This run uses the ASAP7 PDK with modified .lib files. The gates' delay, capacitance and power values were changed, so the results differ from those of the original ASAP7. The other PDK files (.lef, .gds, wire RC) are unchanged.

`src/rtl/draw_controller.sv`:
```
// draw_controller
//   Collects rectangle corners (or a single point) from a push-button
//   driven coordinate entry sequence, then rasterises the region one pixel
//   per clock for a VGA adapter.
//
// Ports
//   Clock      in   1  sole clock, all state on posedge
//   Reset      in   1  synchronous active-high reset
//   go         in   1  push-button level; rising edge is an event
//   data_in    in   8  coordinate captured on go events
//   colour_in  in   3  pixel colour, latched on DRAW entry
//   mode       in   1  0 = filled rectangle, 1 = single point
//   x_out      out  8  current pixel x
//   y_out      out  7  current pixel y
//   colour_out out  3  latched colour
//   plot       out  1  pixel write strobe
//   busy       out  1  high while drawing
//   done       out  1  one-cycle pulse after the last pixel
module draw_controller #(
    parameter int unsigned X_MAX = 159,
    parameter int unsigned Y_MAX = 119
) (
    input  logic       Clock,
    input  logic       Reset,
    input  logic       go,
    input  logic [7:0] data_in,
    input  logic [2:0] colour_in,
    input  logic       mode,
    output logic [7:0] x_out,
    output logic [6:0] y_out,
    output logic [2:0] colour_out,
    output logic       plot,
    output logic       busy,
    output logic       done
);

    localparam logic [2:0] S_LOAD_X1 = 3'd0;
    localparam logic [2:0] S_LOAD_Y1 = 3'd1;
    localparam logic [2:0] S_LOAD_X2 = 3'd2;
    localparam logic [2:0] S_LOAD_Y2 = 3'd3;
    localparam logic [2:0] S_DRAW    = 3'd4;
    localparam logic [2:0] S_DONE    = 3'd5;

    localparam logic [7:0] XM = X_MAX[7:0];
    localparam logic [6:0] YM = Y_MAX[6:0];

    logic [2:0] state_q, state_d;
    logic       go_prev_q, go_prev_d;
    logic [7:0] x1_q, x1_d, x2_q, x2_d;
    logic [6:0] y1_q, y1_d, y2_q, y2_d;
    logic [7:0] xmin_q, xmin_d, xmax_q, xmax_d;
    logic [6:0] ymin_q, ymin_d, ymax_q, ymax_d;
    logic [7:0] cx_q, cx_d;
    logic [6:0] cy_q, cy_d;
    logic [2:0] colour_q, colour_d;

    logic       go_evt;
    logic [7:0] x_cap;
    logic [6:0] y_raw, y_cap;
    logic [7:0] ent_xa, ent_xb;
    logic [6:0] ent_ya, ent_yb;
    logic       enter_draw;

    assign go_evt = go & ~go_prev_q;
    assign x_cap  = (data_in > XM) ? XM : data_in;
    assign y_raw  = data_in[6:0];
    assign y_cap  = (y_raw > YM) ? YM : y_raw;

    // Corners as they will be once the capture of this cycle lands; DRAW is
    // entered on the same edge as the final capture, so the bounds must be
    // formed from the value being captured rather than the registered copy.
    // From LOAD_Y1 (point mode) the second corner equals the first.
    assign ent_xa = x1_q;
    assign ent_xb = (state_q == S_LOAD_Y1) ? x1_q : x2_q;
    assign ent_ya = (state_q == S_LOAD_Y1) ? y_cap : y1_q;
    assign ent_yb = y_cap;

    always_comb begin
        state_d    = state_q;
        go_prev_d  = go;
        x1_d       = x1_q;
        y1_d       = y1_q;
        x2_d       = x2_q;
        y2_d       = y2_q;
        xmin_d     = xmin_q;
        xmax_d     = xmax_q;
        ymin_d     = ymin_q;
        ymax_d     = ymax_q;
        cx_d       = cx_q;
        cy_d       = cy_q;
        colour_d   = colour_q;
        enter_draw = 1'b0;

        case (state_q)
            S_LOAD_X1: begin
                if (go_evt) begin
                    x1_d    = x_cap;
                    state_d = S_LOAD_Y1;
                end
            end
            S_LOAD_Y1: begin
                if (go_evt) begin
                    y1_d = y_cap;
                    if (mode) begin
                        x2_d       = x1_q;
                        y2_d       = y_cap;
                        enter_draw = 1'b1;
                    end else begin
                        state_d = S_LOAD_X2;
                    end
                end
            end
            S_LOAD_X2: begin
                if (go_evt) begin
                    x2_d    = x_cap;
                    state_d = S_LOAD_Y2;
                end
            end
            S_LOAD_Y2: begin
                if (go_evt) begin
                    y2_d       = y_cap;
                    enter_draw = 1'b1;
                end
            end
            S_DRAW: begin
                // Counters stay on the final pixel so x_out/y_out hold it
                // after drawing finishes.
                if (cx_q < xmax_q) begin
                    cx_d = cx_q + 8'd1;
                end else if (cy_q < ymax_q) begin
                    cx_d = xmin_q;
                    cy_d = cy_q + 7'd1;
                end else begin
                    state_d = S_DONE;
                end
            end
            S_DONE: begin
                state_d = S_LOAD_X1;
            end
            default: begin
                state_d = S_LOAD_X1;
            end
        endcase

        if (enter_draw) begin
            state_d  = S_DRAW;
            xmin_d   = (ent_xa < ent_xb) ? ent_xa : ent_xb;
            xmax_d   = (ent_xa < ent_xb) ? ent_xb : ent_xa;
            ymin_d   = (ent_ya < ent_yb) ? ent_ya : ent_yb;
            ymax_d   = (ent_ya < ent_yb) ? ent_yb : ent_ya;
            cx_d     = (ent_xa < ent_xb) ? ent_xa : ent_xb;
            cy_d     = (ent_ya < ent_yb) ? ent_ya : ent_yb;
            colour_d = colour_in;
        end
    end

    always_ff @(posedge Clock) begin
        if (Reset) begin
            state_q   <= S_LOAD_X1;
            // A go level held through reset must not count as an event.
            go_prev_q <= 1'b1;
            x1_q      <= '0;
            y1_q      <= '0;
            x2_q      <= '0;
            y2_q      <= '0;
            xmin_q    <= '0;
            xmax_q    <= '0;
            ymin_q    <= '0;
            ymax_q    <= '0;
            cx_q      <= '0;
            cy_q      <= '0;
            colour_q  <= '0;
        end else begin
            state_q   <= state_d;
            go_prev_q <= go_prev_d;
            x1_q      <= x1_d;
            y1_q      <= y1_d;
            x2_q      <= x2_d;
            y2_q      <= y2_d;
            xmin_q    <= xmin_d;
            xmax_q    <= xmax_d;
            ymin_q    <= ymin_d;
            ymax_q    <= ymax_d;
            cx_q      <= cx_d;
            cy_q      <= cy_d;
            colour_q  <= colour_d;
        end
    end

    assign x_out      = cx_q;
    assign y_out      = cy_q;
    assign colour_out = colour_q;
    assign plot       = (state_q == S_DRAW);
    assign busy       = (state_q == S_DRAW);
    assign done       = (state_q == S_DONE);

endmodule

```
`config.mk`:
```
export PLATFORM = asap7
export DESIGN_NAME = draw_controller
export DESIGN_NICKNAME = d
export VERILOG_FILES = /design/src/rtl/draw_controller.sv
export SDC_FILE = /design/constraint.sdc
export NUM_CORES = 1
export LEC_CHECK = 0
export BC_NLDM_LIB_FILES = /design/modified/asap7sc7p5t_AO_RVT_FF_nldm_211120.lib /design/modified/asap7sc7p5t_INVBUF_RVT_FF_nldm_220122.lib /design/modified/asap7sc7p5t_OA_RVT_FF_nldm_211120.lib /design/modified/asap7sc7p5t_SIMPLE_RVT_FF_nldm_211120.lib /design/modified/asap7sc7p5t_SEQ_RVT_FF_nldm_220123.lib
export BUFFER_PORTS_ARGS = -buffer_cell BUFx2_ASAP7_75t_R
export CORE_ASPECT_RATIO = 1.75
export CORE_MARGIN = 1.5
export CORE_UTILIZATION = 55
export CORNER = BC
export CTS_BUF_LIST = BUFx16f_ASAP7_75t_R
export DETAILED_ROUTE_END_ITERATION = 10
export PLACE_DENSITY = 0.76
export SYNTH_ARGS = -nofsm -noshare
export SYNTH_HDL_FRONTEND = slang
export SYNTH_SLANG_ARGS = --single-unit
```
`constraint.sdc`:
```
# times in ps, capacitances in fF
create_clock -name Clock -period 640 [get_ports Clock]
set_input_delay 64 -clock Clock [delete_from_list [all_inputs] [get_ports Clock]]
set_output_delay 64 -clock Clock [all_outputs]
set_load 2 [all_outputs]
```
`asap7_excerpts/config.mk`:
```
# From asap7/config.mk (excerpt)
# The design's config.mk overrides what is set with ?=.
export DONT_USE_CELLS          = *x1p*_ASAP7* *xp*_ASAP7*
export DONT_USE_CELLS          += SDF* ICG*
export IO_PLACER_H             ?= M4
export IO_PLACER_V             ?= M5
export PLACE_DENSITY ?= 0.60
export MIN_ROUTING_LAYER       ?= M2
export MIN_CLK_ROUTING_LAYER   ?= M4
export MAX_ROUTING_LAYER       ?= M7
```
`asap7_excerpts/tech.lef`:
```
# From asap7/lef/asap7_tech_1x_201209.lef (excerpt)
LAYER M1
  TYPE ROUTING ;
  DIRECTION VERTICAL ;
  PITCH 0.036 ;
  WIDTH 0.018 ;
END M1
LAYER M2
  TYPE ROUTING ;
  DIRECTION HORIZONTAL ;
  WIDTH 0.018 ;
  PITCH 0.045 0.036 ;
END M2
LAYER M3
  TYPE ROUTING ;
  DIRECTION VERTICAL ;
  PITCH 0.036 ;
  WIDTH 0.018 ;
END M3
LAYER M4
  TYPE ROUTING ;
  DIRECTION HORIZONTAL ;
  PITCH 0.048 ;
  WIDTH 0.024 ;
END M4
LAYER M5
  TYPE ROUTING ;
  DIRECTION VERTICAL ;
  PITCH 0.048 ;
  WIDTH 0.024 ;
END M5
LAYER M6
  TYPE ROUTING ;
  DIRECTION HORIZONTAL ;
  PITCH 0.064 ;
  WIDTH 0.032 ;
END M6
LAYER M7
  TYPE ROUTING ;
  DIRECTION VERTICAL ;
  PITCH 0.064 ;
  WIDTH 0.032 ;
  TYPE ROUTING ;
  DIRECTION VERTICAL ;
END M7
# From asap7/lef/asap7sc7p5t_28_R_1x_220121a.lef (excerpt)
SITE asap7sc7p5t
  CLASS CORE ;
  SIZE 0.054 BY 0.270 ;
END asap7sc7p5t
```
`asap7_excerpts/setRC.tcl`:
```
# From asap7/setRC.tcl (excerpt)
# kohm/um and fF/um, for estimates until the routed wires are extracted.
set_layer_rc -layer M2 -resistance 4.62311E-02 -capacitance 1.84542E-01
set_layer_rc -layer M3 -resistance 3.63251E-02 -capacitance 1.53955E-01
set_layer_rc -layer M4 -resistance 2.03083E-02 -capacitance 1.89434E-01
set_layer_rc -layer M5 -resistance 1.93005E-02 -capacitance 1.71593E-01
set_layer_rc -layer M6 -resistance 1.18619E-02 -capacitance 1.76146E-01
set_layer_rc -layer M7 -resistance 1.25311E-02 -capacitance 1.47030E-01
set_wire_rc -signal -resistance 3.23151E-02 -capacitance 1.73323E-01
set_wire_rc -clock -resistance 5.13971E-02 -capacitance 1.44549E-01
```
`asap7_excerpts/modified/cells.lib`:
```
/* modified .lib (not the original values) */
/* An excerpt, not the whole library; the values are the modified ones that the flow read. It holds,
   for a selection of cell families, the type with the most instances after synthesis (run 1). Some
   cells of the worst setup path after synthesis (run 1) are included. Some of that path's arcs have
   their delay table, with only the index points near the path's slews and loads. Of an arc's
   conditions, only those that set its delay on the path are kept. Further tables are examples, with
   their first few index points only. All files have the units and conditions of the first.
   Everything else is left out. */
/* /design/modified/asap7sc7p5t_AO_RVT_FF_nldm_211120.lib (modified) */
library (asap7sc7p5t_AO_RVT_FF_nldm_211120) {
  delay_model : table_lookup;
  capacitive_load_unit (1,ff);
  leakage_power_unit : "1pW";
  time_unit : "1ps";
  voltage_unit : "1V";
  nom_voltage : 0.77;
  lu_table_template (delay_template_7x7_x1) {
    variable_1 : input_net_transition;
    variable_2 : total_output_net_capacitance;
  }
  power_lut_template (power_template_7x7_x1) {
    variable_1 : input_transition_time;
    variable_2 : total_output_net_capacitance;
  }
  cell (AO21x1_ASAP7_75t_R) {
    area : 0.08748;
    leakage_power () {
      value : 104.159;
    }
    pin (Y) {
      direction : output;
      function : "(A1 * A2) + (B)";
      max_capacitance : 46.08;
      internal_power () {
        related_pin : "B";
        when : "(!A1 * !A2)";
        rise_power (power_template_7x7_x1) {
          index_1 ("5, 10");
          index_2 ("0.72, 1.44");
          values ( \
            "0.0635271, 0.0665157", \
            "0.0604768, 0.062936" \
          );
        }
      }
    }
    pin (A1) {
      direction : input;
      capacitance : 0.669609;
      rise_capacitance : 0.669609;
      fall_capacitance : 0.660525;
    }
    pin (A2) {
      direction : input;
      capacitance : 0.684907;
      rise_capacitance : 0.684907;
      fall_capacitance : 0.684721;
    }
    pin (B) {
      direction : input;
      capacitance : 0.68522;
      rise_capacitance : 0.676963;
      fall_capacitance : 0.68522;
    }
  }
  cell (AO221x2_ASAP7_75t_R) {
    area : 0.16038;
    pin (Y) {
      direction : output;
      function : "(A1 * A2) + (B1 * B2) + (C)";
      max_capacitance : 92.16;
      timing () {
        related_pin : "A2";
        timing_sense : positive_unate;
        timing_type : combinational;
        when : "(A1 * !B1 * !B2 * !C)";
        cell_rise (delay_template_7x7_x1) {
          index_1 ("5, 10");
          index_2 ("2.88, 5.76, 11.52");
          values ( \
            "31.1314, 36.7311, 46.4952", \
            "32.2492, 37.8484, 47.6466" \
          );
        }
      }
    }
    pin (A1) {
      direction : input;
      capacitance : 0.56586;
      rise_capacitance : 0.558031;
      fall_capacitance : 0.56586;
    }
    pin (A2) {
      direction : input;
      capacitance : 0.528583;
      rise_capacitance : 0.52632;
      fall_capacitance : 0.528583;
    }
    pin (B1) {
      direction : input;
      capacitance : 0.616279;
      rise_capacitance : 0.616184;
      fall_capacitance : 0.616279;
    }
    pin (B2) {
      direction : input;
      capacitance : 0.580101;
      rise_capacitance : 0.580101;
      fall_capacitance : 0.575036;
    }
    pin (C) {
      direction : input;
      capacitance : 0.576718;
      rise_capacitance : 0.568838;
      fall_capacitance : 0.576718;
    }
  }
}
/* /design/modified/asap7sc7p5t_INVBUF_RVT_FF_nldm_220122.lib (modified) */
library (asap7sc7p5t_INVBUF_RVT_FF_nldm_211120) {
  lu_table_template (delay_template_7x7_x1) {
    variable_1 : input_net_transition;
    variable_2 : total_output_net_capacitance;
  }
  cell (BUFx2_ASAP7_75t_R) {
    area : 0.0729;
    leakage_power () {
      value : 128.728;
    }
    pin (Y) {
      direction : output;
      function : "A";
      max_capacitance : 92.16;
    }
    pin (A) {
      direction : input;
      capacitance : 0.68091;
      rise_capacitance : 0.68091;
      fall_capacitance : 0.680513;
    }
  }
  cell (BUFx6f_ASAP7_75t_R) {
    area : 0.1458;
    pin (Y) {
      direction : output;
      function : "A";
      max_capacitance : 184.32;
      timing () {
        related_pin : "A";
        timing_sense : positive_unate;
        timing_type : combinational;
        cell_rise (delay_template_7x7_x1) {
          index_1 ("5, 10");
          index_2 ("5.76, 11.52, 23.04");
          values ( \
            "18.5448, 22.7748, 30.5438", \
            "20.8012, 24.9945, 32.7604" \
          );
        }
      }
    }
    pin (A) {
      direction : input;
      capacitance : 1.57313;
      rise_capacitance : 1.57313;
      fall_capacitance : 1.56895;
    }
  }
  cell (INVx1_ASAP7_75t_R) {
    area : 0.04374;
    leakage_power () {
      value : 71.1033;
    }
    pin (Y) {
      direction : output;
      function : "!A";
      max_capacitance : 46.08;
      timing () {
        related_pin : "A";
        timing_sense : negative_unate;
        timing_type : combinational;
        cell_rise (delay_template_7x7_x1) {
          index_1 ("5, 10");
          index_2 ("0.72, 1.44");
          values ( \
            "8.08245, 11.1557", \
            "10.3825, 13.7727" \
          );
        }
      }
    }
    pin (A) {
      direction : input;
      capacitance : 0.663205;
      rise_capacitance : 0.663168;
      fall_capacitance : 0.663205;
    }
  }
}
/* /design/modified/asap7sc7p5t_OA_RVT_FF_nldm_211120.lib (modified) */
library (asap7sc7p5t_OA_RVT_FF_nldm_211120) {
  lu_table_template (delay_template_7x7_x1) {
    variable_1 : input_net_transition;
    variable_2 : total_output_net_capacitance;
  }
  power_lut_template (power_template_7x7_x1) {
    variable_1 : input_transition_time;
    variable_2 : total_output_net_capacitance;
  }
  cell (OA211x2_ASAP7_75t_R) {
    area : 0.11664;
    leakage_power () {
      value : 169.2;
    }
    pin (Y) {
      direction : output;
      function : "(A1 * B * C) + (A2 * B * C)";
      max_capacitance : 92.16;
      internal_power () {
        related_pin : "C";
        when : "(!A1 * A2 * B)";
        rise_power (power_template_7x7_x1) {
          index_1 ("5, 10, 20");
          index_2 ("1.44, 2.88, 5.76");
          values ( \
            "0.125773, 0.129061, 0.134122", \
            "0.124607, 0.127783, 0.132888", \
            "0.123159, 0.125843, 0.127408" \
          );
        }
      }
    }
    pin (A1) {
      direction : input;
      capacitance : 0.627753;
      rise_capacitance : 0.622501;
      fall_capacitance : 0.627753;
    }
    pin (A2) {
      direction : input;
      capacitance : 0.661686;
      rise_capacitance : 0.661278;
      fall_capacitance : 0.661686;
    }
    pin (B) {
      direction : input;
      capacitance : 0.50694;
      rise_capacitance : 0.50694;
      fall_capacitance : 0.499138;
    }
    pin (C) {
      direction : input;
      capacitance : 0.518823;
      rise_capacitance : 0.518823;
      fall_capacitance : 0.509405;
    }
  }
  cell (OA33x2_ASAP7_75t_R) {
    area : 0.1458;
    pin (Y) {
      direction : output;
      function : "(A1 * B1) + (A1 * B2) + (A1 * B3) + (A2 * B1) + (A2 * B2) + (A2 * B3) + (A3 * B1) + (A3 * B2) + (A3 * B3)";
      max_capacitance : 92.16;
      timing () {
        related_pin : "A2";
        timing_sense : positive_unate;
        timing_type : combinational;
        when : "(!A1 * !A3 * B1 * !B2 * !B3)";
        cell_rise (delay_template_7x7_x1) {
          index_1 ("5, 10, 20");
          index_2 ("1.44, 2.88");
          values ( \
            "22.339, 25.4376", \
            "23.5552, 26.6571", \
            "25.8323, 28.9252" \
          );
        }
      }
    }
    pin (A1) {
      direction : input;
      capacitance : 0.671096;
      rise_capacitance : 0.670044;
      fall_capacitance : 0.671096;
    }
    pin (A2) {
      direction : input;
      capacitance : 0.637312;
      rise_capacitance : 0.635845;
      fall_capacitance : 0.637312;
    }
    pin (A3) {
      direction : input;
      capacitance : 0.711709;
      rise_capacitance : 0.711709;
      fall_capacitance : 0.703376;
    }
    pin (B1) {
      direction : input;
      capacitance : 0.710891;
      rise_capacitance : 0.702118;
      fall_capacitance : 0.710891;
    }
    pin (B2) {
      direction : input;
      capacitance : 0.688358;
      rise_capacitance : 0.679513;
      fall_capacitance : 0.688358;
    }
    pin (B3) {
      direction : input;
      capacitance : 0.752705;
      rise_capacitance : 0.752705;
      fall_capacitance : 0.752344;
    }
  }
}
/* /design/modified/asap7sc7p5t_SIMPLE_RVT_FF_nldm_211120.lib (modified) */
library (asap7sc7p5t_SIMPLE_RVT_FF_nldm_250407) {
  lu_table_template (delay_template_7x7) {
    variable_1 : input_net_transition;
    variable_2 : total_output_net_capacitance;
  }
  cell (AND2x4_ASAP7_75t_R) {
    area : 0.1458;
    pin (Y) {
      direction : output;
      function : "(A * B)";
      max_capacitance : 184.32;
      timing () {
        related_pin : "A";
        timing_sense : positive_unate;
        timing_type : combinational;
        cell_rise (delay_template_7x7) {
          index_1 ("10, 20, 40");
          index_2 ("5.76, 11.52, 23.04");
          values ( \
            "29.6231, 36.8716, 50.1897", \
            "32.5065, 39.8073, 53.1315", \
            "36.6672, 44.0797, 57.5355" \
          );
        }
      }
    }
    pin (A) {
      direction : input;
      capacitance : 1.27497;
      rise_capacitance : 1.27497;
      fall_capacitance : 1.24942;
    }
    pin (B) {
      direction : input;
      capacitance : 1.22865;
      rise_capacitance : 1.22647;
      fall_capacitance : 1.22865;
    }
  }
  cell (AND3x1_ASAP7_75t_R) {
    area : 0.08748;
    cell_leakage_power : 136.058;
    leakage_power () {
      value : 136.058;
    }
    pin (Y) {
      direction : output;
      function : "(A * B * C)";
      max_capacitance : 46.08;
      timing () {
        related_pin : "C";
        timing_sense : positive_unate;
        timing_type : combinational;
        cell_rise (delay_template_7x7) {
          index_1 ("20, 40");
          index_2 ("0.72, 1.44");
          values ( \
            "31.9244, 36.3075", \
            "34.8259, 39.3315" \
          );
        }
      }
    }
    pin (A) {
      direction : input;
      capacitance : 0.738254;
      rise_capacitance : 0.737237;
      fall_capacitance : 0.738254;
    }
    pin (B) {
      direction : input;
      capacitance : 0.692065;
      rise_capacitance : 0.692065;
      fall_capacitance : 0.679442;
    }
    pin (C) {
      direction : input;
      capacitance : 0.729321;
      rise_capacitance : 0.729321;
      fall_capacitance : 0.71583;
    }
  }
  cell (MAJx2_ASAP7_75t_R) {
    area : 0.13122;
    cell_leakage_power : 293.89;
    leakage_power () {
      value : 293.89;
    }
    pin (Y) {
      direction : output;
      function : "(A * B) + (A * C) + (B * C)";
      max_capacitance : 92.16;
      timing () {
        related_pin : "A";
        timing_sense : positive_unate;
        timing_type : combinational;
        cell_rise (delay_template_7x7) {
          index_1 ("5, 10, 20");
          index_2 ("1.44, 2.88, 5.76");
          values ( \
            "30.6448, 35.386, 43.4967", \
            "33.3082, 38.042, 46.133", \
            "38.5768, 43.2965, 51.3686" \
          );
        }
      }
    }
    pin (A) {
      direction : input;
      capacitance : 0.600681;
      rise_capacitance : 0.600681;
      fall_capacitance : 0.600403;
    }
    pin (B) {
      direction : input;
      capacitance : 1.13814;
      rise_capacitance : 1.12808;
      fall_capacitance : 1.13814;
    }
    pin (C) {
      direction : input;
      capacitance : 0.980125;
      rise_capacitance : 0.977804;
      fall_capacitance : 0.980125;
    }
  }
  cell (NAND2x1_ASAP7_75t_R) {
    area : 0.08748;
    cell_leakage_power : 161.38;
    leakage_power () {
      value : 161.38;
    }
    pin (Y) {
      direction : output;
      function : "(!A) + (!B)";
      max_capacitance : 46.08;
      timing () {
        related_pin : "A";
        timing_sense : negative_unate;
        timing_type : combinational;
        cell_rise (delay_template_7x7) {
          index_1 ("5, 10");
          index_2 ("0.72, 1.44");
          values ( \
            "10.3916, 13.0746", \
            "12.5879, 15.287" \
          );
        }
      }
    }
    pin (A) {
      direction : input;
      capacitance : 1.0574;
      rise_capacitance : 1.0574;
      fall_capacitance : 1.0244;
    }
    pin (B) {
      direction : input;
      capacitance : 1.05894;
      rise_capacitance : 1.05736;
      fall_capacitance : 1.05894;
    }
  }
  cell (NOR2x1_ASAP7_75t_R) {
    area : 0.08748;
    cell_leakage_power : 55.0475;
    leakage_power () {
      value : 55.0475;
    }
    pin (Y) {
      direction : output;
      function : "(!A * !B)";
      max_capacitance : 46.08;
      timing () {
        related_pin : "A";
        timing_sense : negative_unate;
        timing_type : combinational;
        cell_rise (delay_template_7x7) {
          index_1 ("5, 10, 20");
          index_2 ("0.72, 1.44");
          values ( \
            "7.68816, 9.82867", \
            "9.06912, 11.278", \
            "10.8482, 13.4818" \
          );
        }
      }
    }
    pin (A) {
      direction : input;
      capacitance : 1.08944;
      rise_capacitance : 1.05275;
      fall_capacitance : 1.08944;
    }
    pin (B) {
      direction : input;
      capacitance : 1.10419;
      rise_capacitance : 1.10419;
      fall_capacitance : 1.10223;
    }
  }
  cell (OR3x1_ASAP7_75t_R) {
    area : 0.08748;
    cell_leakage_power : 91.7364;
    leakage_power () {
      value : 91.7364;
    }
    pin (Y) {
      direction : output;
      function : "(A) + (B) + (C)";
      max_capacitance : 46.08;
      timing () {
        related_pin : "C";
        timing_sense : positive_unate;
        timing_type : combinational;
        cell_rise (delay_template_7x7) {
          index_1 ("10, 20, 40");
          index_2 ("0.72, 1.44");
          values ( \
            "15.7624, 18.4387", \
            "18.7189, 21.4329", \
            "22.6066, 25.3075" \
          );
        }
      }
    }
    pin (A) {
      direction : input;
      capacitance : 0.817119;
      rise_capacitance : 0.817119;
      fall_capacitance : 0.815584;
    }
    pin (B) {
      direction : input;
      capacitance : 0.766484;
      rise_capacitance : 0.751825;
      fall_capacitance : 0.766484;
    }
    pin (C) {
      direction : input;
      capacitance : 0.807835;
      rise_capacitance : 0.791454;
      fall_capacitance : 0.807835;
    }
  }
  cell (XNOR2x2_ASAP7_75t_R) {
    area : 0.16038;
    cell_leakage_power : 364.301;
    leakage_power () {
      value : 364.301;
    }
    pin (Y) {
      direction : output;
      function : "(A * B) + (!A * !B)";
      max_capacitance : 92.16;
      timing () {
        related_pin : "A";
        timing_sense : non_unate;
        timing_type : combinational;
        cell_rise (delay_template_7x7) {
          index_1 ("5, 10, 20");
          index_2 ("1.44, 2.88, 5.76");
          values ( \
            "20.5279, 22.7727, 26.8028", \
            "21.6718, 23.9219, 27.9479", \
            "23.6738, 25.921, 29.9574" \
          );
        }
      }
    }
    pin (A) {
      direction : input;
      capacitance : 0.909082;
      rise_capacitance : 0.903697;
      fall_capacitance : 0.909082;
    }
    pin (B) {
      direction : input;
      capacitance : 0.852046;
      rise_capacitance : 0.852046;
      fall_capacitance : 0.771302;
    }
  }
}
/* /design/modified/asap7sc7p5t_SEQ_RVT_FF_nldm_220123.lib (modified) */
library (asap7sc7p5t_SEQ_RVT_FF_nldm_220123) {
  lu_table_template (delay_template_7x7) {
    variable_1 : input_net_transition;
    variable_2 : total_output_net_capacitance;
  }
  power_lut_template (passive_power_template_7x1) {
    variable_1 : input_transition_time;
  }
  cell (DFFHQNx1_ASAP7_75t_R) {
    area : 0.2916;
    leakage_power () {
      value : 361.675;
    }
    pin (QN) {
      direction : output;
      function : "IQN";
      max_capacitance : 46.08;
      timing () {
        related_pin : "CLK";
        timing_sense : non_unate;
        timing_type : rising_edge;
        cell_rise (delay_template_7x7) {
          index_1 ("5, 10, 20");
          index_2 ("0.72, 1.44");
          values ( \
            "36.1177, 39.6822", \
            "37.8007, 41.3227", \
            "40.5441, 44.1108" \
          );
        }
      }
    }
    pin (CLK) {
      direction : input;
      capacitance : 0.50113;
      rise_capacitance : 0.496751;
      fall_capacitance : 0.50113;
      internal_power () {
        when : "(!D * !QN)";
        fall_power (passive_power_template_7x1) {
          index_1 ("5, 10");
          values ( \
            "0.547454, 0.543034" \
          );
        }
      }
    }
    pin (D) {
      direction : input;
      capacitance : 0.596496;
      rise_capacitance : 0.596496;
      fall_capacitance : 0.594486;
    }
    ff (IQN,IQNN) {
      clocked_on : "CLK";
      next_state : "!D";
    }
  }
}
```
The following results are with the modified .lib, not the original.
-- Use of the excerpt's cells after synthesis (run 1)
- instances and area (cell ; number ; area (um^2)):
    DFFHQNx1 ; 68 ; 19.829
    OA211x2 ; 58 ; 6.765
    AO21x1 ; 51 ; 4.461
    INVx1 ; 50 ; 2.187
    NAND2x1 ; 46 ; 4.024
    OR3x1 ; 25 ; 2.187
    BUFx2 ; 23 ; 1.677
    AND3x1 ; 19 ; 1.662
    NOR2x1 ; 14 ; 1.225
    XNOR2x2 ; 8 ; 1.283
    BUFx6f ; 8 ; 1.166
    AO221x2 ; 1 ; 0.160
    AND2x4 ; 1 ; 0.146
    OA33x2 ; 1 ; 0.146
    MAJx2 ; 1 ; 0.131
    other types (35) ; 151 ; 18.094
    total ; 525 ; 65.143

-- Slew, load and delay along the worst setup path after synthesis (run 1)
No wires, ideal clock.
- path type: input -> register
- arrival at the input port: 64.0 ps
- arcs (cell ; pins ; edges ; slew at the input (ps) ; load capacitance (fF) ; cell delay (ps)):
    BUFx6f ; A to Y ; rise to rise ; 0.0 ; 7.77 ; 17.8
    AND4x2 ; A to Y ; rise to rise ; 16.0 ; 3.86 ; 53.2
    AND2x2 ; B to Y ; rise to rise ; 32.8 ; 0.64 ; 32.8
    OA33x2 ; A2 to Y ; rise to rise ; 11.5 ; 0.53 ; 21.9
    AO221x2 ; A2 to Y ; rise to rise ; 8.1 ; 4.67 ; 35.3
    AND2x4 ; A to Y ; rise to rise ; 23.9 ; 7.62 ; 35.7
    AND3x1 ; C to Y ; rise to rise ; 26.0 ; 0.79 ; 33.2
    OR3x1 ; C to Y ; rise to rise ; 16.9 ; 0.52 ; 17.1
    AO32x1 ; B1 to Y ; rise to rise ; 7.8 ; 0.60 ; 20.1
- arrival: 331.1 ps
- required time: 623.8 ps
- slack: 292.7 ps

The following results are with the modified .lib, not the original.
==> flow_metrics.py, run 1 <==
metrics = {
    "status": {
        "outcome": "complete, no violations",
    },
    "routing": {
        "vias_per_cell": 7.38,
        "ant_nets": 0,
        "wire_per_inst_um": 2.02,
        "drtPass1Iterations": 4,
        "wl_mm": 1.30,
        "drc": 0,
        "vias": 4762,
        "drtIter0Drc": 113,
    },
    "synthesis": {
        "synth.distinct_cells": 50,
        "ys_seq_area_share_pct": 30.4,
        "synth_seq_cells": 68,
        "yosys_warnings": 1,
        "syn-cell-area_sq_um": 65.1,
        "synth.avg_cell_area_sq_um": 0.124,
        "synth_cells": 525,
        "synthesis.nets": 540,
    },
    "sta": {
        "layout_setup_ws_ps": 212,
        "report.final.slew_viol_count": 0,
        "worstMarginPinSlew_ps": 246,
        "setup_tns_ps": 0,
        "slew_headroom_pct": 23.3,
        "min_period_ps": 428,
        "hold_ws_ps": 30.7,
        "setup_violations": 0,
        "rsz0062_at_grt": "no",
        "fmax_ghz": 2.34,
        "finalCritPeriodShare_pct": 66.8,
        "hold_violations": 0,
        "finClkSkew_ps": 4.83,
    },
    "clock_tree": {
        "clkTransAtPathRegs_ps": 13,
        "clock_latency_ps": 58,
        "cts_hold_buf": 0,
        "cts_max_path_buffers": 2,
        "cts_sinks": 68,
        "cts_root_buffer": "BUFx16f",
        "cts_setup_buffers": 0,
        "cts_made_buffers": 9,
        "cts_tree": "done",
        "cts-htree-levels": 3,
        "cts.repair.resized": 0,
    },
    "layout": {
        "antennaDiodeCount": 0,
        "nFillCells": 623,
        "nets": 552,
        "drive_gt1_share_pct": 37.3,
        "syn_to_final_growth_pct": 8.71,
        "fin_cells": 645,
        "fin_util_pct": 61.4,
    },
    "global_routing": {
        "grt-busiest-layer": "M3",
        "grt_overflow": 0,
        "grt_max_degree": 51,
        "grt_util_m3_pct": 19.4,
        "grt_first_pass_wirelength_mm": 2.13,
        "use_m4_pct": 1.81,
        "grt_util_all_layers_pct": 8.32,
        "grt_pass1_vias": 4542,
        "use_m2_pct": 16.2,
    },
    "floorplanning": {
        "std_cell_rows": 52,
        "num_io_pins": 36,
        "start_util_pct": 56.5,
        "dieArea_sq_um": 195,
        "core_sq_um": 115,
        "die_h_um": 17.4,
        "fp.dieW_um": 11.2,
    },
    "placement": {
        "dp_hpwl_mm": 1.01,
        "dp.cells": 630,
        "io_buffers": 35,
        "place_ws_ps": 208,
        "routabilityCongestion": 0.547,
    },
    "pwr": {
        "irDropWorstVdd_mv": 2.33,
        "power_density_nw_per_um2": 4490,
        "p_leak_nw": 86.3,
    },
    "setup_path": {
        "cp.required_ps": 686,
        "endpoint_kind": "register",
        "cp_max_fo": 26,
        "cp-start-kind": "register",
        "crit_type": "register to register",
        "cp.arrival_ps": 474,
    },
    "flow_run": {
        "maxCapViolations": 0,
    },
    "worst_hold_path": {
        "hp-class": "primary input to register",
    },
}
critical path: stages (launching register included):
cell and delay [ps]:
DFFHQNx1 54, INVx1 38, OR3x2 83, AND3x1 38, AO32x1 44, OAI21x1 61
AO211x2 48, OA211x2 24, OA21x2 20
worst paths after layout:
| path | from | endpoint | slack (ps) | cells after the start |
|---|---|---|---|---|
| max | state_q[2] | x_out[4] | 212 | 8 |
| min | go | go_prev_q | 31 | 2 |
| max reg2reg | state_q[2] | x_out[4] | 212 | 8 |
| min reg2reg | ymax_q[1] | ymax_q[1] | 41 | 1 |
cells by family after synthesis:
logic type / synth area share, %
AOI/OAI and AO/OA: 36.9
xor gates and xnor gates: 2.46
adders and majority gates: 0.201
buffers and inverters: 9.06
DFF: 30.4
and+or+nand+nor: 20.9
through the flow:
step | instance area, sq um | power [mW]
finish | 70.8 | 0.318
detailed placement | 67.6 | 0.181
global route | 70.8 | 0.327
CTS | 70.8 | 0.319
floorplan | 65.1 | 0.176
global placement | 67.6 | 0.180
synth_stat cells, drive strengths merged:
cell type   n  share of area (%)
DFFHQN     68                 30
OA211      58                 10
AND2        9                1.3
AND4        3               0.49
OR3        26                3.5
OA33        1               0.22
AOI211     12                3.2
OR2        21                2.9
MAJ         1               0.20
BUF        35                4.9
AO21       51                6.8
AOI221      2               0.63
AND5        2               0.36
AO222       1               0.27
INV        57                4.1
NOR3        1               0.25
AO22        4               0.81
OA22        1               0.22
OA222       1               0.27
OAI21       9                1.6
AO211       2               0.72
XNOR2       8                2.0
XOR2        2               0.49
AO221       2               0.47
NAND2      47                6.4
AO32       10                1.8
OR4         3               0.47
NAND3       2               0.49
OA21       31                4.9
OA31        4                1.3
OR5         1               0.18
AOI21       7                1.3
AOI22       2               0.45
OAI22       7                1.6
AND3       20                2.7
NOR2       14                1.9
sequential cells by signal, indices dropped and copies added, names as in the netlist:
register and cells:
ymax_q 7, xmax_q 8, ent_xa 8, x2_q 8
x_out 8, y1_q 7, go_prev_q 1, y_out 7
state_q 3, colour_out 3, xmin_q 8
area by class of cell:
type | instances | area (sq um) | share of cell area [%]
Tap cell | 104 | 3.03 | 4.28
Inverter | 57 | 2.70 | 3.81
Multi-Input combinational cell | 365 | 39.4 | 55.7
Clock buffer | 9 | 2.89 | 4.08
Clock inverter | 6 | 0.321 | 0.453
Timing Repair Buffer | 36 | 2.64 | 3.73
Sequential cell | 68 | 19.8 | 28.0
per-layer routing:
metal,wire length (um),share of wire (%)
M2,456,35
M3,748,57
M4,68,5.2
M5,31,2.4
M6,0,0
M7,0,0
report_power, final:
part	leakage [nW]	switching (mW)	internal (mW)	total [mW]
Sequential	26.8	0.00398	0.123	0.127
Combinational	54.8	0.0342	0.0155	0.0497
Clock	4.70	0.0727	0.0682	0.141
Total	86.3	0.111	0.207	0.318
cells in the final DEF (no fill, tap or decap), drive strengths merged, types with 2 or more instances in the layout:
cell type / n
OA21: 31
XNOR2: 8
AO21: 51
AOI211: 12
AND5: 2
AND4: 3
OR2: 21
AND3: 20
XOR2: 2
OAI22: 7
OAI21: 9
AND2: 9
AO32: 10
INV: 63
OR3: 26
AO211: 2
OA211: 58
AOI221: 2
NAND3: 2
AOI22: 2
DFFHQN: 68
OA31: 4
NOR2: 14
AO22: 4
AOI21: 7
NAND2: 47
OR4: 3
BUF: 45
AO221: 2
(Power assumes the default switching activity.)
==> run 2, diff against run 1 <==
==> constraint.sdc (replaced) <==
# times in ps, capacitances in fF
create_clock -name Clock -period 430 [get_ports Clock]
set_input_delay 43 -clock Clock [delete_from_list [all_inputs] [get_ports Clock]]
set_output_delay 43 -clock Clock [all_outputs]
set_load 2 [all_outputs]
The following results are with the modified .lib, not the original.
==> run 2 against run 1 <==
Effect of this change:
- maximum frequency rose by 9.9%
- via count up 1.9%
- highest routed layer unchanged
- worst setup slack got worse by 170 ps
- first-iteration DRC count rose by 32%
- die area unchanged
- power rose by 51%
- routed wire length up 4.7%
- register-to-register slack worse by 170 ps
- core utilization up 0.97 points
- critical path type unchanged
==> flow_metrics.py, run 2 (same netlist as run 1, synthesis figures left out) <==
metrics = {
    "status": {
        "outcome": "complete, no violations",
    },
    "routing": {
        "ant_nets": 0,
        "wl_mm": 1.37,
        "wire_per_inst_um": 2.08,
        "vias_per_cell": 7.39,
        "vias": 4854,
        "drtIter0Drc": 149,
        "drc": 0,
        "drtPass1Iterations": 3,
    },
    "sta": {
        "min_period_ps": 389,
        "report.final.slew_viol_count": 0,
        "finClkSkew_ps": 4.10,
        "worstMarginPinSlew_ps": 115,
        "setup_violations": 0,
        "setup_tns_ps": 0,
        "finalCritPeriodShare_pct": 90.5,
        "slew_headroom_pct": 64.1,
        "hold_violations": 0,
        "fmax_ghz": 2.57,
        "hold_ws_ps": 10.2,
        "rsz0062_at_grt": "no",
        "layout_setup_ws_ps": 40.9,
    },
    "flow_run": {
        "maxCapViolations": 0,
    },
    "clock_tree": {
        "cts_max_path_buffers": 2,
        "cts_made_buffers": 9,
        "cts.repair.resized": 0,
        "clock_latency_ps": 58,
        "cts_sinks": 68,
        "cts_setup_buffers": 0,
        "cts_root_buffer": "BUFx16f",
        "cts_tree": "done",
        "clkTransAtPathRegs_ps": 12,
        "cts_hold_buf": 0,
        "cts-htree-levels": 3,
    },
    "layout": {
        "fin_cells": 657,
        "syn_to_final_growth_pct": 10.4,
        "layout.cells.most_common_list": "DFFHQNx1, OA211x2, AO21x1, INVx1, NAND2x1",
        "nets": 563,
        "layout_commonest_cell": "DFFHQNx1",
        "drive_gt1_share_pct": 38.9,
        "antennaDiodeCount": 0,
    },
    "floorplanning": {
        "start_util_pct": 56.5,
        "die_h_um": 17.4,
        "num_io_pins": 36,
        "dieArea_sq_um": 195,
        "core_sq_um": 115,
        "std_cell_rows": 52,
        "fp.dieW_um": 11.2,
    },
    "placement": {
        "dp_hpwl_mm": 1.08,
        "dp.cells": 641,
        "io_buffers": 35,
        "routabilityCongestion": 0.572,
        "place_ws_ps": 56.7,
    },
    "pwr": {
        "p_leak_nw": 88.4,
        "power_density_nw_per_um2": 6680,
        "irDropWorstVdd_mv": 3.30,
    },
    "global_routing": {
        "grt_first_pass_wirelength_mm": 2.19,
        "grt_util_all_layers_pct": 8.64,
        "grt_overflow": 0,
        "grt_max_degree": 25,
        "grt_pass1_vias": 4506,
    },
    "setup_path": {
        "slowest_stage": "OAI21x1",
        "cp_max_fo": 15,
        "crit_path_max_incr_delay_ps": 58,
        "cp.arrival_ps": 430,
        "cp.required_ps": 471,
        "crit_type": "register to register",
        "cp-start-kind": "register",
        "endpoint_kind": "register",
        "crit_chain": "INVx1 > OR3x2 > BUFx3 > NAND2x1 > OAI21x1 > AND3x1 > OA31x2 > AOI221x1",
    },
    "worst_hold_path": {
        "hp-class": "primary input to register",
    },
}
[run 2: changes by cell type in the layout (fill, tap and decap cells not counted)]
cell and delta:
BUFx3 +10, INVx4 +1, INVx2 +1, INVx1 -1, BUFx6f +1
[run 2: layer usage]
layer	vias to the layer above	part of all wire (%)	GRT usage, %	wire (um)
M1	1935	-	-	-
M3	251	57	20.2	777
M2	2630	34	16.5	460
M5	0	2.9	2.64	39
M7	-	0	0	0
M4	38	6.4	1.90	87
M6	0	0	0	0
[run 2: final timing paths]
check	startpoint	to	slack, ps	cells past startpoint
min	go	go_prev_q	10	2
max	state_q[2]	x_out[0]	41	8
max reg2reg	state_q[2]	x_out[0]	41	8
min reg2reg	ymax_q[1]	ymax_q[1]	42	1
[run 2: area by class of cell]
class | instances | area [sq um]
tap | 104 | 3.03
sequential | 68 | 19.8
clock buffer | 9 | 2.89
inverter | 57 | 2.70
clock inverter | 7 | 0.423
timing repair buffer | 47 | 3.66
fill | 651 | 43.3
multi-input combinational | 365 | 39.4
[run 2: through the flow]
| step | util (%) | area [sq um] | power [mW] |
|---|---|---|---|
| 2_1_floorplan | - | 65.1 | 0.262 |
| 3_3_place_gp | 59.6 | 68.6 | 0.269 |
| 3_5_place_dp | 59.6 | 68.6 | 0.270 |
| 4_1_cts | 62.4 | 71.9 | 0.481 |
| 5_1_grt | 62.4 | 71.9 | 0.493 |
| 6_report | 62.4 | 71.9 | 0.480 |
[run 2: worst max-delay path, delay by kind of cell (launching register included)]
| family | cells | cell delay, ps |
|---|---|---|
| and+or+nand+nor | 3 | 141 |
| AOI/OAI and AO/OA | 3 | 96 |
| buffers and inverters | 2 | 78 |
| DFF | 1 | 54 |
[run 2: where the power goes]
group | switching, mW | internal [mW]
Combinational | 0.0522 | 0.0236
Sequential | 0.00580 | 0.183
Clock | 0.113 | 0.103
==> run 3, diff against run 2 <==
--- a/config.mk
+++ b/config.mk
@@ -12,6 +12,7 @@
 export CORE_UTILIZATION = 55
 export CORNER = BC
 export CTS_BUF_LIST = BUFx16f_ASAP7_75t_R
+export CTS_CLUSTER_SIZE = 30
 export DETAILED_ROUTE_END_ITERATION = 10
 export PLACE_DENSITY = 0.76
 export SYNTH_ARGS = -nofsm -noshare
==> constraint.sdc (replaced) <==
# times in ps, capacitances in fF
create_clock -name Clock -period 428 [get_ports Clock]
set_input_delay 42.8 -clock Clock [delete_from_list [all_inputs] [get_ports Clock]]
set_output_delay 42.8 -clock Clock [all_outputs]
set_load 2 [all_outputs]
The following results are with the modified .lib, not the original.
==> run 3 against run 2 <==
Effect of this change:
- critical path depth is the same
- via count grew 1.3%
- maximum frequency shrank 3.1%
- critical endpoint unchanged
==> flow_metrics.py, run 3 (same netlist as run 1, synthesis figures left out) <==
metrics = {
    "status": {
        "outcome": "complete, no violations",
    },
    "setup_path": {
        "cp.arrival_ps": 442,
        "cp.required_ps": 468,
        "crit_type": "register to register",
        "cp_max_fo": 15,
        "rrSetupSlack_ps": 26,
        "worstReg2RegEnd": "x_out[0]",
        "cp-start-kind": "register",
        "r2r_cells": 8,
        "endpoint_kind": "register",
        "r2r-start": "state_q[2]",
    },
    "floorplanning": {
        "std_cell_rows": 52,
        "start_util_pct": 56.5,
        "num_io_pins": 36,
        "dieArea_sq_um": 195,
        "die_h_um": 17.4,
        "core_sq_um": 115,
        "fp.dieW_um": 11.2,
    },
    "global_routing": {
        "grt_pass1_vias": 4499,
        "grt_max_degree": 39,
        "grt_overflow": 0,
        "grt_first_pass_wirelength_mm": 2.14,
        "grt_util_all_layers_pct": 8.46,
    },
    "sta": {
        "setup_tns_ps": 0,
        "worstMarginPinSlew_ps": 116,
        "hold_violations": 0,
        "fmax_ghz": 2.49,
        "finalCritPeriodShare_pct": 93.8,
        "min_period_ps": 402,
        "rsz0062_at_grt": "no",
        "layout_setup_ws_ps": 26.5,
        "slew_headroom_pct": 63.8,
        "report.final.slew_viol_count": 0,
        "hold_ws_ps": 10.7,
        "setup_violations": 0,
        "finClkSkew_ps": 4.61,
    },
    "routing": {
        "wire_per_inst_um": 2.05,
        "wl_m3_um": 768,
        "m2_length_um": 463,
        "vias_per_cell": 7.49,
        "drtPass1Iterations": 4,
        "dr_wl_m4_um": 84,
        "vias": 4915,
        "ant_nets": 0,
        "drc": 0,
        "drtIter0Drc": 185,
        "wl_mm": 1.35,
        "top_layer": "M5",
    },
    "clock_tree": {
        "clock_latency_ps": 58,
        "cts_setup_buffers": 0,
        "cts-htree-levels": 3,
        "clkTransAtPathRegs_ps": 12,
        "cts_sinks": 68,
        "cts_hold_buf": 0,
        "cts_tree": "done",
        "cts_max_path_buffers": 2,
        "cts.repair.resized": 0,
        "cts_made_buffers": 9,
        "cts_root_buffer": "BUFx16f",
    },
    "pwr": {
        "p_sw_share_pct": 35.4,
        "p_leak_nw": 88.4,
        "power_density_nw_per_um2": 6690,
        "design_power_total_uw": 481,
        "p_comb_share_pct": 15.8,
        "irDropWorstVdd_mv": 3.09,
        "seq_power_share_pct": 39.5,
        "p_clk_share_pct": 44.7,
        "p_int_uw": 311,
        "power_switching_uw": 170,
    },
    "layout": {
        "fin_area_sq_um": 71.9,
        "nFillCells": 642,
        "drive_gt1_share_pct": 38.9,
        "multiInputGateArea_sq_um": 39.4,
        "layout_commonest_cell": "DFFHQNx1",
        "syn_to_final_growth_pct": 10.4,
        "fin_util_pct": 62.4,
        "layout.cells.most_common_list": "DFFHQNx1, OA211x2, AO21x1, INVx1, NAND2x1",
        "nets": 562,
        "seqCellArea_sq_um": 19.8,
        "fin_cells": 656,
        "antennaDiodeCount": 0,
    },
    "worst_hold_path": {
        "min_to": "go_prev_q",
        "hold_depth": 2,
        "min-delay-start": "go",
        "hp-class": "primary input to register",
    },
    "flow_run": {
        "maxCapViolations": 0,
    },
    "placement": {
        "place_ws_ps": 40.0,
        "place_area_sq_um": 68.6,
        "io_buffers": 35,
        "routabilityCongestion": 0.560,
        "dp.cells": 640,
        "dp_hpwl_mm": 1.05,
    },
}
==> run 3: critical path, cell delays in order, from the launching register on <==
cell and delay [ps]:
DFFHQNx1 54, INVx1 39, OR3x2 54, BUFx3 47
NAND2x1 44, OAI21x1 56, AND3x1 50, OA31x2 23
AOI221x1 14
==> run 3: how the worst max path moves through the flow <==
stage	cells past startpoint	end	slack, ps	from
after CTS	8	x_out[0]	31	state_q[2]
final	8	x_out[0]	26	state_q[2]
after global placement	8	x_out[0]	49	state_q[2]
after floorplan	10	x_out[3]	87	state_q[2]
after global routing	8	xmin_q[0]	16	state_q[2]
after detailed placement	8	x_out[0]	40	state_q[2]
==> run 3: layout make-up <==
cell class                 instances  area share, %
inverter                          57           3.75
clock buffer                       9           4.01
clock inverter                     7          0.588
timing repair buffer              46           5.05
sequential                        68           27.6
tap                              104           4.22
multi-input combinational        365           54.8
==> run 3: layer usage <==
metal | vias to the layer above | track usage [%]
M1 | 1933 | -
M2 | 2713 | 16.3
M3 | 236 | 19.9
M4 | 33 | 2.02
M5 | 0 | 2.17
M6 | 0 | 0
M7 | - | 0
==> run 3: power by group through the flow <==
| stage | registers [mW] | clock network [mW] | logic (mW) |
|---|---|---|---|
| after global routing | 0.190 | 0.225 | 0.0792 |
| final | 0.190 | 0.215 | 0.0759 |
| after floorplan | 0.194 | 0 | 0.0694 |
| after detailed placement | 0.196 | 0 | 0.0753 |
| after CTS | 0.190 | 0.216 | 0.0755 |
| after global placement | 0.196 | 0 | 0.0746 |
